===== config.mk =====
export PLATFORM = asap7
export DESIGN_NAME = pe_axi_rd_arbiter
export DESIGN_NICKNAME = d
export VERILOG_FILES = /design/src/rtl/pe_axi_pkg.sv /design/src/rtl/pe_ord_fifo.sv /design/src/rtl/pe_axi_rd_arbiter.sv
export SDC_FILE = /design/constraint.sdc
export NUM_CORES = 1
export LEC_CHECK = 0
export ABC_CLOCK_PERIOD_IN_PS = 1123
export BUFFER_PORTS_ARGS = -buffer_cell BUFx2_ASAP7_75t_R
export CAP_MARGIN = 25
export CORE_UTILIZATION = 40
export CORNER = TC
export CTS_CLUSTER_DIAMETER = 15
export DETAILED_ROUTE_END_ITERATION = 6
export PLACE_DENSITY = 0.82
export SYNTH_ARGS = -nofsm -noshare
export SYNTH_HDL_FRONTEND = slang
export SYNTH_SLANG_ARGS = --single-unit

===== constraint.sdc =====
# times in ps, capacitances in fF
create_clock -name clk -period 1123 [get_ports clk]
set_clock_uncertainty 20 [all_clocks]
set_input_delay 112.3 -clock clk [delete_from_list [all_inputs] [get_ports clk]]
set_output_delay 112.3 -clock clk [all_outputs]
set_load 5 [all_outputs]

===== src/rtl/pe_axi_pkg.sv =====
// Shared AXI widths, response codes and arbiter state encoding
// for the PE AXI read arbiter slice.
package pe_axi_pkg;

  localparam int ADDR_W = 32;
  localparam int DATA_W = 32;
  localparam int LEN_W  = 8;
  localparam int RESP_W = 2;

  typedef enum logic [RESP_W-1:0] {
    OKAY   = 2'b00,
    EXOKAY = 2'b01,
    SLVERR = 2'b10,
    DECERR = 2'b11
  } resp_e;

  typedef enum logic {
    ARB_IDLE = 1'b0,
    ARB_HOLD = 1'b1
  } arb_state_e;

endpackage


===== src/rtl/pe_ord_fifo.sv =====
// Order FIFO recording which requester owns each outstanding burst.
// Push is refused when full and pop when empty.
module pe_ord_fifo #(
  parameter int DEPTH = 8,
  parameter int WIDTH = 1
) (
  input  logic                     clk,
  input  logic                     rst_n,
  input  logic                     i_push,
  input  logic [WIDTH-1:0]         i_din,
  input  logic                     i_pop,
  output logic [WIDTH-1:0]         o_dout,
  output logic                     o_full,
  output logic                     o_empty,
  output logic [$clog2(DEPTH):0]   o_count
);

  localparam int AW = $clog2(DEPTH);

  logic [WIDTH-1:0] r_mem [DEPTH];
  logic [AW-1:0]    r_wptr;
  logic [AW-1:0]    r_rptr;
  logic [AW:0]      r_cnt;
  logic             w_push;
  logic             w_pop;

  assign o_full  = (r_cnt == (AW+1)'(DEPTH));
  assign o_empty = (r_cnt == '0);
  assign o_count = r_cnt;
  assign o_dout  = r_mem[r_rptr];

  assign w_push = i_push & ~o_full;
  assign w_pop  = i_pop & ~o_empty;

  // Pointers wrap naturally since DEPTH is a power of two.
  always_ff @(posedge clk or negedge rst_n) begin
    if (!rst_n) begin
      r_wptr <= '0;
      r_rptr <= '0;
      r_cnt  <= '0;
      for (int i = 0; i < DEPTH; i++) r_mem[i] <= '0;
    end else begin
      if (w_push) begin
        r_mem[r_wptr] <= i_din;
        r_wptr        <= r_wptr + 1'b1;
      end
      if (w_pop) r_rptr <= r_rptr + 1'b1;
      unique case ({w_push, w_pop})
        2'b10:   r_cnt <= r_cnt + 1'b1;
        2'b01:   r_cnt <= r_cnt - 1'b1;
        default: r_cnt <= r_cnt;
      endcase
    end
  end

endmodule


===== src/rtl/pe_axi_rd_arbiter.sv =====
// Two-requester round-robin AR arbiter with in-order R routing
// onto a single PE AXI4 master read port.
module pe_axi_rd_arbiter
  import pe_axi_pkg::*;
#(
  parameter int ORDER_DEPTH = 8,
  parameter int NREQ        = 2
) (
  input  logic                        clk,
  input  logic                        rst_n,
  input  logic [NREQ*ADDR_W-1:0]      u_araddr,
  input  logic [NREQ*LEN_W-1:0]       u_arlen,
  input  logic [NREQ-1:0]             u_arvalid,
  output logic [NREQ-1:0]             u_arready,
  output logic [DATA_W-1:0]           u_rdata,
  output logic [RESP_W-1:0]           u_rresp,
  output logic                        u_rlast,
  output logic [NREQ-1:0]             u_rvalid,
  input  logic [NREQ-1:0]             u_rready,
  output logic [ADDR_W-1:0]           m_araddr,
  output logic [LEN_W-1:0]            m_arlen,
  output logic                        m_arvalid,
  input  logic                        m_arready,
  input  logic [DATA_W-1:0]           m_rdata,
  input  logic [RESP_W-1:0]           m_rresp,
  input  logic                        m_rlast,
  input  logic                        m_rvalid,
  output logic                        m_rready,
  output logic [$clog2(ORDER_DEPTH):0] outstanding,
  output logic                        rd_err
);

  arb_state_e r_state;
  logic       r_prio;
  logic       r_grant;
  logic       r_rd_err;
  logic       w_grant;
  logic       w_ar_hs;
  logic       w_pop;
  logic       w_head;
  logic       w_full;
  logic       w_empty;

  // Grant is frozen while an AR waits on m_arready.
  always_comb begin
    w_grant = r_prio;
    if (r_state == ARB_HOLD)
      w_grant = r_grant;
    else if (!u_arvalid[r_prio] && u_arvalid[~r_prio])
      w_grant = ~r_prio;
  end

  assign m_arvalid = u_arvalid[w_grant] & ~w_full;
  assign m_araddr  = w_grant ? u_araddr[ADDR_W +: ADDR_W]
                             : u_araddr[0 +: ADDR_W];
  assign m_arlen   = w_grant ? u_arlen[LEN_W +: LEN_W]
                             : u_arlen[0 +: LEN_W];
  assign w_ar_hs   = m_arvalid & m_arready;

  always_comb begin
    u_arready          = '0;
    u_arready[w_grant] = m_arready & ~w_full;
  end

  always_ff @(posedge clk or negedge rst_n) begin
    if (!rst_n) begin
      r_state <= ARB_IDLE;
      r_prio  <= 1'b0;
      r_grant <= 1'b0;
    end else begin
      unique case (r_state)
        ARB_IDLE: begin
          if (m_arvalid && !m_arready) begin
            r_state <= ARB_HOLD;
            r_grant <= w_grant;
          end
        end
        ARB_HOLD: begin
          if (w_ar_hs) r_state <= ARB_IDLE;
        end
        default: r_state <= ARB_IDLE;
      endcase
      if (w_ar_hs) r_prio <= ~w_grant;
    end
  end

  pe_ord_fifo #(
    .DEPTH (ORDER_DEPTH),
    .WIDTH (1)
  ) u_ord (
    .clk     (clk),
    .rst_n   (rst_n),
    .i_push  (w_ar_hs),
    .i_din   (w_grant),
    .i_pop   (w_pop),
    .o_dout  (w_head),
    .o_full  (w_full),
    .o_empty (w_empty),
    .o_count (outstanding)
  );

  assign m_rready = u_rready[w_head] & ~w_empty;
  assign w_pop    = m_rvalid & m_rready & m_rlast;
  assign u_rdata  = m_rdata;
  assign u_rresp  = m_rresp;
  assign u_rlast  = m_rlast;

  always_comb begin
    u_rvalid         = '0;
    u_rvalid[w_head] = m_rvalid & ~w_empty;
  end

  // A beat with no owner is dropped and flagged until reset.
  always_ff @(posedge clk or negedge rst_n) begin
    if (!rst_n)
      r_rd_err <= 1'b0;
    else if (m_rvalid && w_empty)
      r_rd_err <= 1'b1;
  end

  assign rd_err = r_rd_err;

endmodule


==> run summary, run 1 <==
status -> complete, no violations
clk sink count -> 22
die height -> 10.7 um
Hold/Removal Path Class -> flip-flop to flip-flop
vias in the first global route -> 2742
final net count -> 515
core region area -> 72.3 um2
DRT antenna net count -> 0
busiest grt layer -> M3
RSZ-0062 raised after global routing -> false
Least-Margin Pin Slew -> 104 ps
Setup crit end kind -> output port
CP max stage cell -> BUFx3
Hold-fix buffers, CTS -> 0
Num CTS Buffers -> 3
fin cells -> 452
syn_area_per_cell -> 0.112 um2
drt wl/cell -> 1.77 um
largest net degree at the start of global routing -> 48
Initial Util -> 41.8%
post-DP HPWL -> 676 um
Syn Inst Count -> 270
via count -> 2801
TNS Setup -> 0 ps
share of cells above drive strength 1 -> 56.4%
Sequential Area -> 8.34 um2
Final Max Tran Viols -> 0
Hold WS -> 42.3 ps
synth warn -> 1
IO Pins -> 209
Post-Syn Area -> 30.3 um2
worst vdd ir -> 1.48 mV
cell count after placement -> 448
Site Rows -> 31
Pwr Total -> 289 uW
M4 routed WL -> 114 um
leading post-synthesis cells by cell area -> DFFASRHQNx1 28%, AO21x1 15%, AND2x2 13%
wl on M2 -> 214 um
cell taking the most area after synthesis -> DFFASRHQNx1
fin util -> 55.7%
Residual DRC -> 0
WL final -> 800 um
die width -> 10.7 um
worst path required time -> 991 ps
Post-CTS Setup Bufs -> 0
GRT M3 Usage -> 16.1%
M2 Use GR -> 15.4%
CTS resizes -> 0
port buffer count -> 140
pwr dens -> 7170 mW/mm2
WL M3 -> 351 um
drt initial violations -> 30
R2R depth -> 10
MaxCap Viol Count -> 0
Worst slew margin -> 67.4%
final worst-path cycle share -> 42.2%
Overall Global Routing Usage -> 8.28%
sequential-to-total area share from yosys stat -> 27.6%
crit path cell chain -> BUFx2 -> INVx1 -> MAJx2 -> AO21x1 -> BUFx3 -> AO21x1 -> BUFx2
M4 GRT Util -> 3.68%
DRT Pass-1 Iters -> 3
crit path kind -> input pin to output port
multi-input combinational cell area -> 17.3 um2
CP Launch Type -> input pin
P&R area growth vs syn -> 33.1%
GPL Wtd Cong -> 0.593
Crit path max-delay family -> buffers and inverters
Critical Path Max Stage Delay -> 59 ps
FILL cells -> 412
Clock Path Buffers -> 2
latest clock arrival within the worst-skew pair -> 49 ps
Leak -> 29.4 nW
Fmax -> 2110 MHz
Vias/cell -> 6.20
final setup vio count -> 0
clock-pin transition on the worst setup and hold timing paths -> 36 ps
final hold vios -> 0
CP arrival -> 341 ps
total global routing overflow -> 0
top cell type's share of synthesized area -> 27.6%
hold depth -> 1
Reg2Reg Setup Slack -> 701 ps
die area -> 114 um2
Period minus WS final -> 473 ps
Distinct cells, synth -> 31
global-route wire length before repair -> 1220 um
WP buf/inv -> 4
Synth Register Bits -> 22
CTS tree -> done
CTS H-tree lvls -> 1
crit-path max FO -> 38
CTS root buf -> BUFx2
Crit path depth -> 7
ant diodes -> 0
worst paths after layout:
path,startpoint,to
worst max register to register,u_ord.r_rptr[0],u_ord.o_count[2]
min in group asynchronous,rst_n,u_ord.o_count[3]
worst min register to register,u_ord.r_rptr[2],u_ord.r_rptr[2]
worst min-delay path,u_ord.r_rptr[2],u_ord.r_rptr[2]
worst max-delay path,u_arvalid[1],m_araddr[6]
max in group asynchronous,rst_n,u_ord.r_wptr[2]
cell type report:
type                            count  share of cell area, %
Clock buffer                        4                  0.978
Multi-Input combinational cell    176                   43.0
Tie cell                           22                   2.39
Tap cell                           62                   4.49
Timing Repair Buffer              142                   25.8
Sequential cell                    22                   20.7
Inverter                           24                   2.64
Yosys cell counts:
cell type and n:
XNOR2x1 2, OAI21x1 1, AND3x2 1, NOR2x2 1
AND3x1 6, NOR2x1 11, NOR3x1 2, FAx1 1
AO32x1 2, TIEHIx1 1, NAND2x1 11, AND2x2 46
OR4x1 3, OR2x2 1, XNOR2x2 5, AND4x2 5
OR3x1 4, AO221x1 1, BUFx6f 1, BUFx2 46
DFFASRHQNx1 22, AOI21x1 6, INVx1 23, MAJx2 1
AND2x4 2, AOI221x1 1, OA211x2 4, OA21x2 5
AO21x1 52, OR4x2 2, INVx2 1
cell families (layout without fill, tap and decap cells):
| kind of cell | after synthesis | in the layout | synth area share [%] |
|---|---|---|---|
| DFF | 22 | 22 | 27.6 |
| adders and majority gates | 2 | 2 | 1.11 |
| other | 1 | 22 | 0.145 |
| xor gates and xnor gates | 7 | 7 | 3.81 |
| buffers and inverters | 71 | 170 | 15.1 |
| and+or+nand+nor | 95 | 95 | 29.4 |
| AOI/OAI and AO/OA | 72 | 72 | 22.9 |
state kept, by name, indices dropped and copies added, names as in the netlist:
register       flops
u_ord.o_count      4
u_ord.r_wptr       3
u_ord.r_rptr       3
r_state            1
rd_err             1
u_ord.r_mem        8
r_grant            1
r_prio             1
power by group:
| group | internal (mW) | switching, mW |
|---|---|---|
| Sequential | 0.0411 | 0.0136 |
| Combinational | 0.0942 | 0.127 |
| Clock | 0.00575 | 0.00703 |
| Total | 0.141 | 0.148 |
routing by layer:
layer  up-vias  part of all wire (%)
M5           6                    15
M2        1297                    27
M6           0                     0
M3         254                    44
M4         175                    14
M1        1069                     -
M7           -                     0
worst register-to-register path, stage by stage, from the launching register on:
cell and delay (ps):
DFFASRHQNx1 99, NAND2x1 28, OA211x2 34, NOR3x1 23
OR4x2 58, AOI21x1 30, FAx1 30, INVx1 15
AND3x1 25, AO32x1 26, XNOR2x2 25
through the flow:
step | worst slack [ps] | area [um2]
global placement | 657 | 39.9
detailed placement | 654 | 39.9
floorplan | 695 | 31.2
finish | 650 | 40.3
global route | 635 | 40.3
CTS | 652 | 40.3
layout by cell type (no fill, tap or decap):
cell type,count
BUFx2,143
AO32x1,2
OA211x2,4
AO21x1,52
TIEHIx1,22
XNOR2x1,2
OAI21x1,1
AND3x1,6
OR3x1,4
BUFx3,2
AND3x2,1
AND4x2,5
AO221x1,1
NOR3x1,2
BUFx8,1
OA21x2,5
NOR2x1,11
FAx1,1
INVx2,1
OR4x2,2
MAJx2,1
AOI221x1,1
DFFASRHQNx1,22
INVx1,23
NAND2x1,11
OR2x2,1
OR4x1,3
AOI21x1,6
NOR2x2,1
XNOR2x2,5
AND2x2,46
AND2x4,2
No activity file was read; power rests on OpenSTA's default activity.
==> run 2, diff against run 1 <==
Settings changed: ABC_AREA set to 1, ABC_CLOCK_PERIOD_IN_PS 1123 to 420, CORE_UTILIZATION 40 to 38, PLACE_DENSITY 0.82 to 0.8.
Clock period 1123 ps to 420 ps, I/O delays scaled along.
==> run summary, run 2 <==
status -> complete, no violations
commonest cells in the synthesized netlist -> 44 x AND2x2, 44 x BUFx2, 43 x AO21x1
most frequent cells in the layout -> 147 x BUFx2, 44 x AND2x2, 43 x AO21x1
GPL Wtd Cong -> 0.581
drt initial violations -> 68
clk sink count -> 22
CP arrival -> 334 ps
worst setup path end -> m_araddr[22]
CP Launch Point -> r_state
worst path required time -> 358 ps
Hold/Removal Path Class -> input pin to flip-flop
CP Launch Type -> flip-flop
Distinct cells, synth -> 25
internal power -> 384 uW
MaxCap Viol Count -> 0
via count -> 2887
Post-Syn Area -> 32.5 um2
IO Pins -> 209
final worst-path cycle share -> 94.3%
Clock Path Buffers -> 2
Simple-Gate Fraction of Synth Area -> 30.5%
Num CTS Buffers -> 3
Hold WS -> 7.48 ps
Final Max Tran Viols -> 0
WL final -> 836 um
Sequential Area -> 8.34 um2
die area -> 126 um2
leading post-synthesis cells by cell area -> DFFASRHQNx1 26%, AND2x2 12%, AO21x1 12%
share of cells above drive strength 1 -> 53.7%
Syn Inst Count -> 292
xor/xnor share of the synthesized area -> 3.55%
syn_area_per_cell -> 0.111 um2
top cell type's share of synthesized area -> 25.7%
Worst R2R Start -> u_ord.r_rptr[0]
multi-input combinational cell area -> 19.1 um2
Synth Flop Type -> DFFASRHQNx1
final hold vios -> 0
DRT antenna net count -> 0
pwr dens -> 19200 mW/mm2
vias in the first global route -> 2873
largest family of logic cells by synthesized area -> simple AND/OR/NAND/NOR gates
max reg flops -> 8
die width -> 11.2 um
DRT Pass-1 Iters -> 4
CTS root buf -> BUFx2
sequential-to-total area share from yosys stat -> 25.7%
synth warn -> 1
Vias/cell -> 5.95
port buffer count -> 140
Reg power frac -> 18.0%
final setup vio count -> 0
Site Rows -> 33
complex-gate fraction of the synthesized area -> 24.1%
TNS Setup -> 0 ps
post-DP HPWL -> 725 um
R2R depth -> 13
largest reg by FF count -> u_ord.r_mem
Worst slew margin -> 70.2%
Reg-to-Reg End -> u_ord.o_count[2]
switching power of the nets -> 444 uW
CTS H-tree lvls -> 1
adder-cell share of the synthesized area -> 0.629%
total global routing overflow -> 0
Initial Util -> 39.7%
combinational share of power -> 77.9%
ant diodes -> 0
core region area -> 81.8 um2
Leak -> 31.2 nW
final net count -> 544
Net Sw Frac -> 53.6%
Reg2Reg Setup Slack -> 34 ps
largest net degree at the start of global routing -> 42
P&R area growth vs syn -> 32.9%
Period minus WS final -> 396 ps
global-route wire length before repair -> 1310 um
FILL cells -> 441
latest clock arrival within the worst-skew pair -> 48 ps
CTS tree -> done
Clock power frac -> 4.2%
RSZ-0062 raised after global routing -> false
commonest non-fill, non-tap cell in the layout -> BUFx2
Fmax -> 2530 MHz
ys async rst share -> 100%
Setup crit end kind -> output port
cell taking the most area after synthesis -> DFFASRHQNx1
Placement Cell Area -> 42.4 um2
Final Cell Area -> 43.1 um2
Least-Margin Pin Slew -> 95.2 ps
worst vdd ir -> 4.23 mV
fin util -> 52.7%
die height -> 11.2 um
Overall Global Routing Usage -> 7.87%
crit-path max FO -> 41
Synth Register Bits -> 22
crit path kind -> flip-flop to output port
drt wl/cell -> 1.72 um
Residual DRC -> 0
clock-pin transition on the worst setup and hold timing paths -> 38 ps
==> run 2: changes by cell type after synthesis, sizes merged, moves of 4 or more <==
cell,before,now
AO21,52,44
NOR2,12,26
OA21,5,11
OAI21,1,12
NAND2,11,25
XOR2,0,7
INV,24,31
AND4,5,0
XNOR2,7,0
OR4,5,0
AND2,48,44
OR3,4,0
==> run 2: worst min-delay path by stage <==
stage | startpoint | to | slack [ps] | cells past startpoint
final | m_rvalid | rd_err | 7 | 3
after global routing | m_rvalid | rd_err | 7 | 3
after detailed placement | rst_n | u_ord.r_mem[0] | 40 | 1
after floorplan | rst_n | r_grant | 0.8 | 0
after CTS | m_rvalid | rd_err | 8 | 3
after global placement | rst_n | u_ord.r_wptr[2] | 40 | 1
==> run 2: timing repair <==
item | 4_1_cts | 5_1_grt
gates resized for setup | 0 | 3
hold buffers | 4 | 0
hold endpoints to repair | 24 | 0
setup buffers | 0 | 0
setup endpoints to repair | 0 | 25
==> run 2: final cells by class <==
class	instances	share of cell area, %
inverter	31	3.45
clock buffer	4	0.912
multi-input combinational	192	44.3
tap	66	4.46
timing repair buffer	148	25.3
sequential	22	19.3
tie	22	2.23
==> run 2: per-stage QoR <==
step / setup slack [ps] / cells / power [mW]
2_1_floorplan: 36.0 / 313 / 0.681
3_3_place_gp: 49.0 / 477 / 0.793
3_5_place_dp: 38.0 / 477 / 0.800
4_1_cts: 9.39 / 485 / 0.834
5_1_grt: 9.72 / 485 / 0.863
6_report: 24.0 / 485 / 0.828
==> run 2: cell families (layout without fill, tap and decap cells) <==
| kind of cell | count (synthesis) | after routing |
|---|---|---|
| AO/OA/AOI/OAI | 79 | 79 |
| XOR/XNOR | 7 | 7 |
| adder cells (fa/ha/maj) | 1 | 1 |
| buffers and inverters | 77 | 183 |
| flip-flops | 22 | 22 |
| other | 1 | 22 |
| AND/OR/NAND/NOR | 105 | 105 |
==> run 2: power by group through the flow <==
stage / logic, mW / clock network (mW) / registers, mW
2_1_floorplan: 0.541 / 0 / 0.140
3_3_place_gp: 0.642 / 0 / 0.151
3_5_place_dp: 0.648 / 0 / 0.151
4_1_cts: 0.650 / 0.0344 / 0.149
5_1_grt: 0.675 / 0.0366 / 0.151
6_report: 0.645 / 0.0344 / 0.149
==> run 2: critical path, stage by stage (launching register included) <==
cell	delay (ps)
DFFASRHQNx1	72
INVx2	15
AO21x2	30
NOR2x2	14
NOR2x2	20
BUFx4f	45
AND2x2	33
AO21x1	23
BUFx2	29
==> run 2: metal layers <==
layer	wire, um	vias to the layer above	global-route usage, %
M5	112	6	4.59
M1	-	1117	-
M4	118	169	3.81
M7	0	-	0
M3	338	236	14.0
M2	265	1359	16.5
M6	0	0	0.205
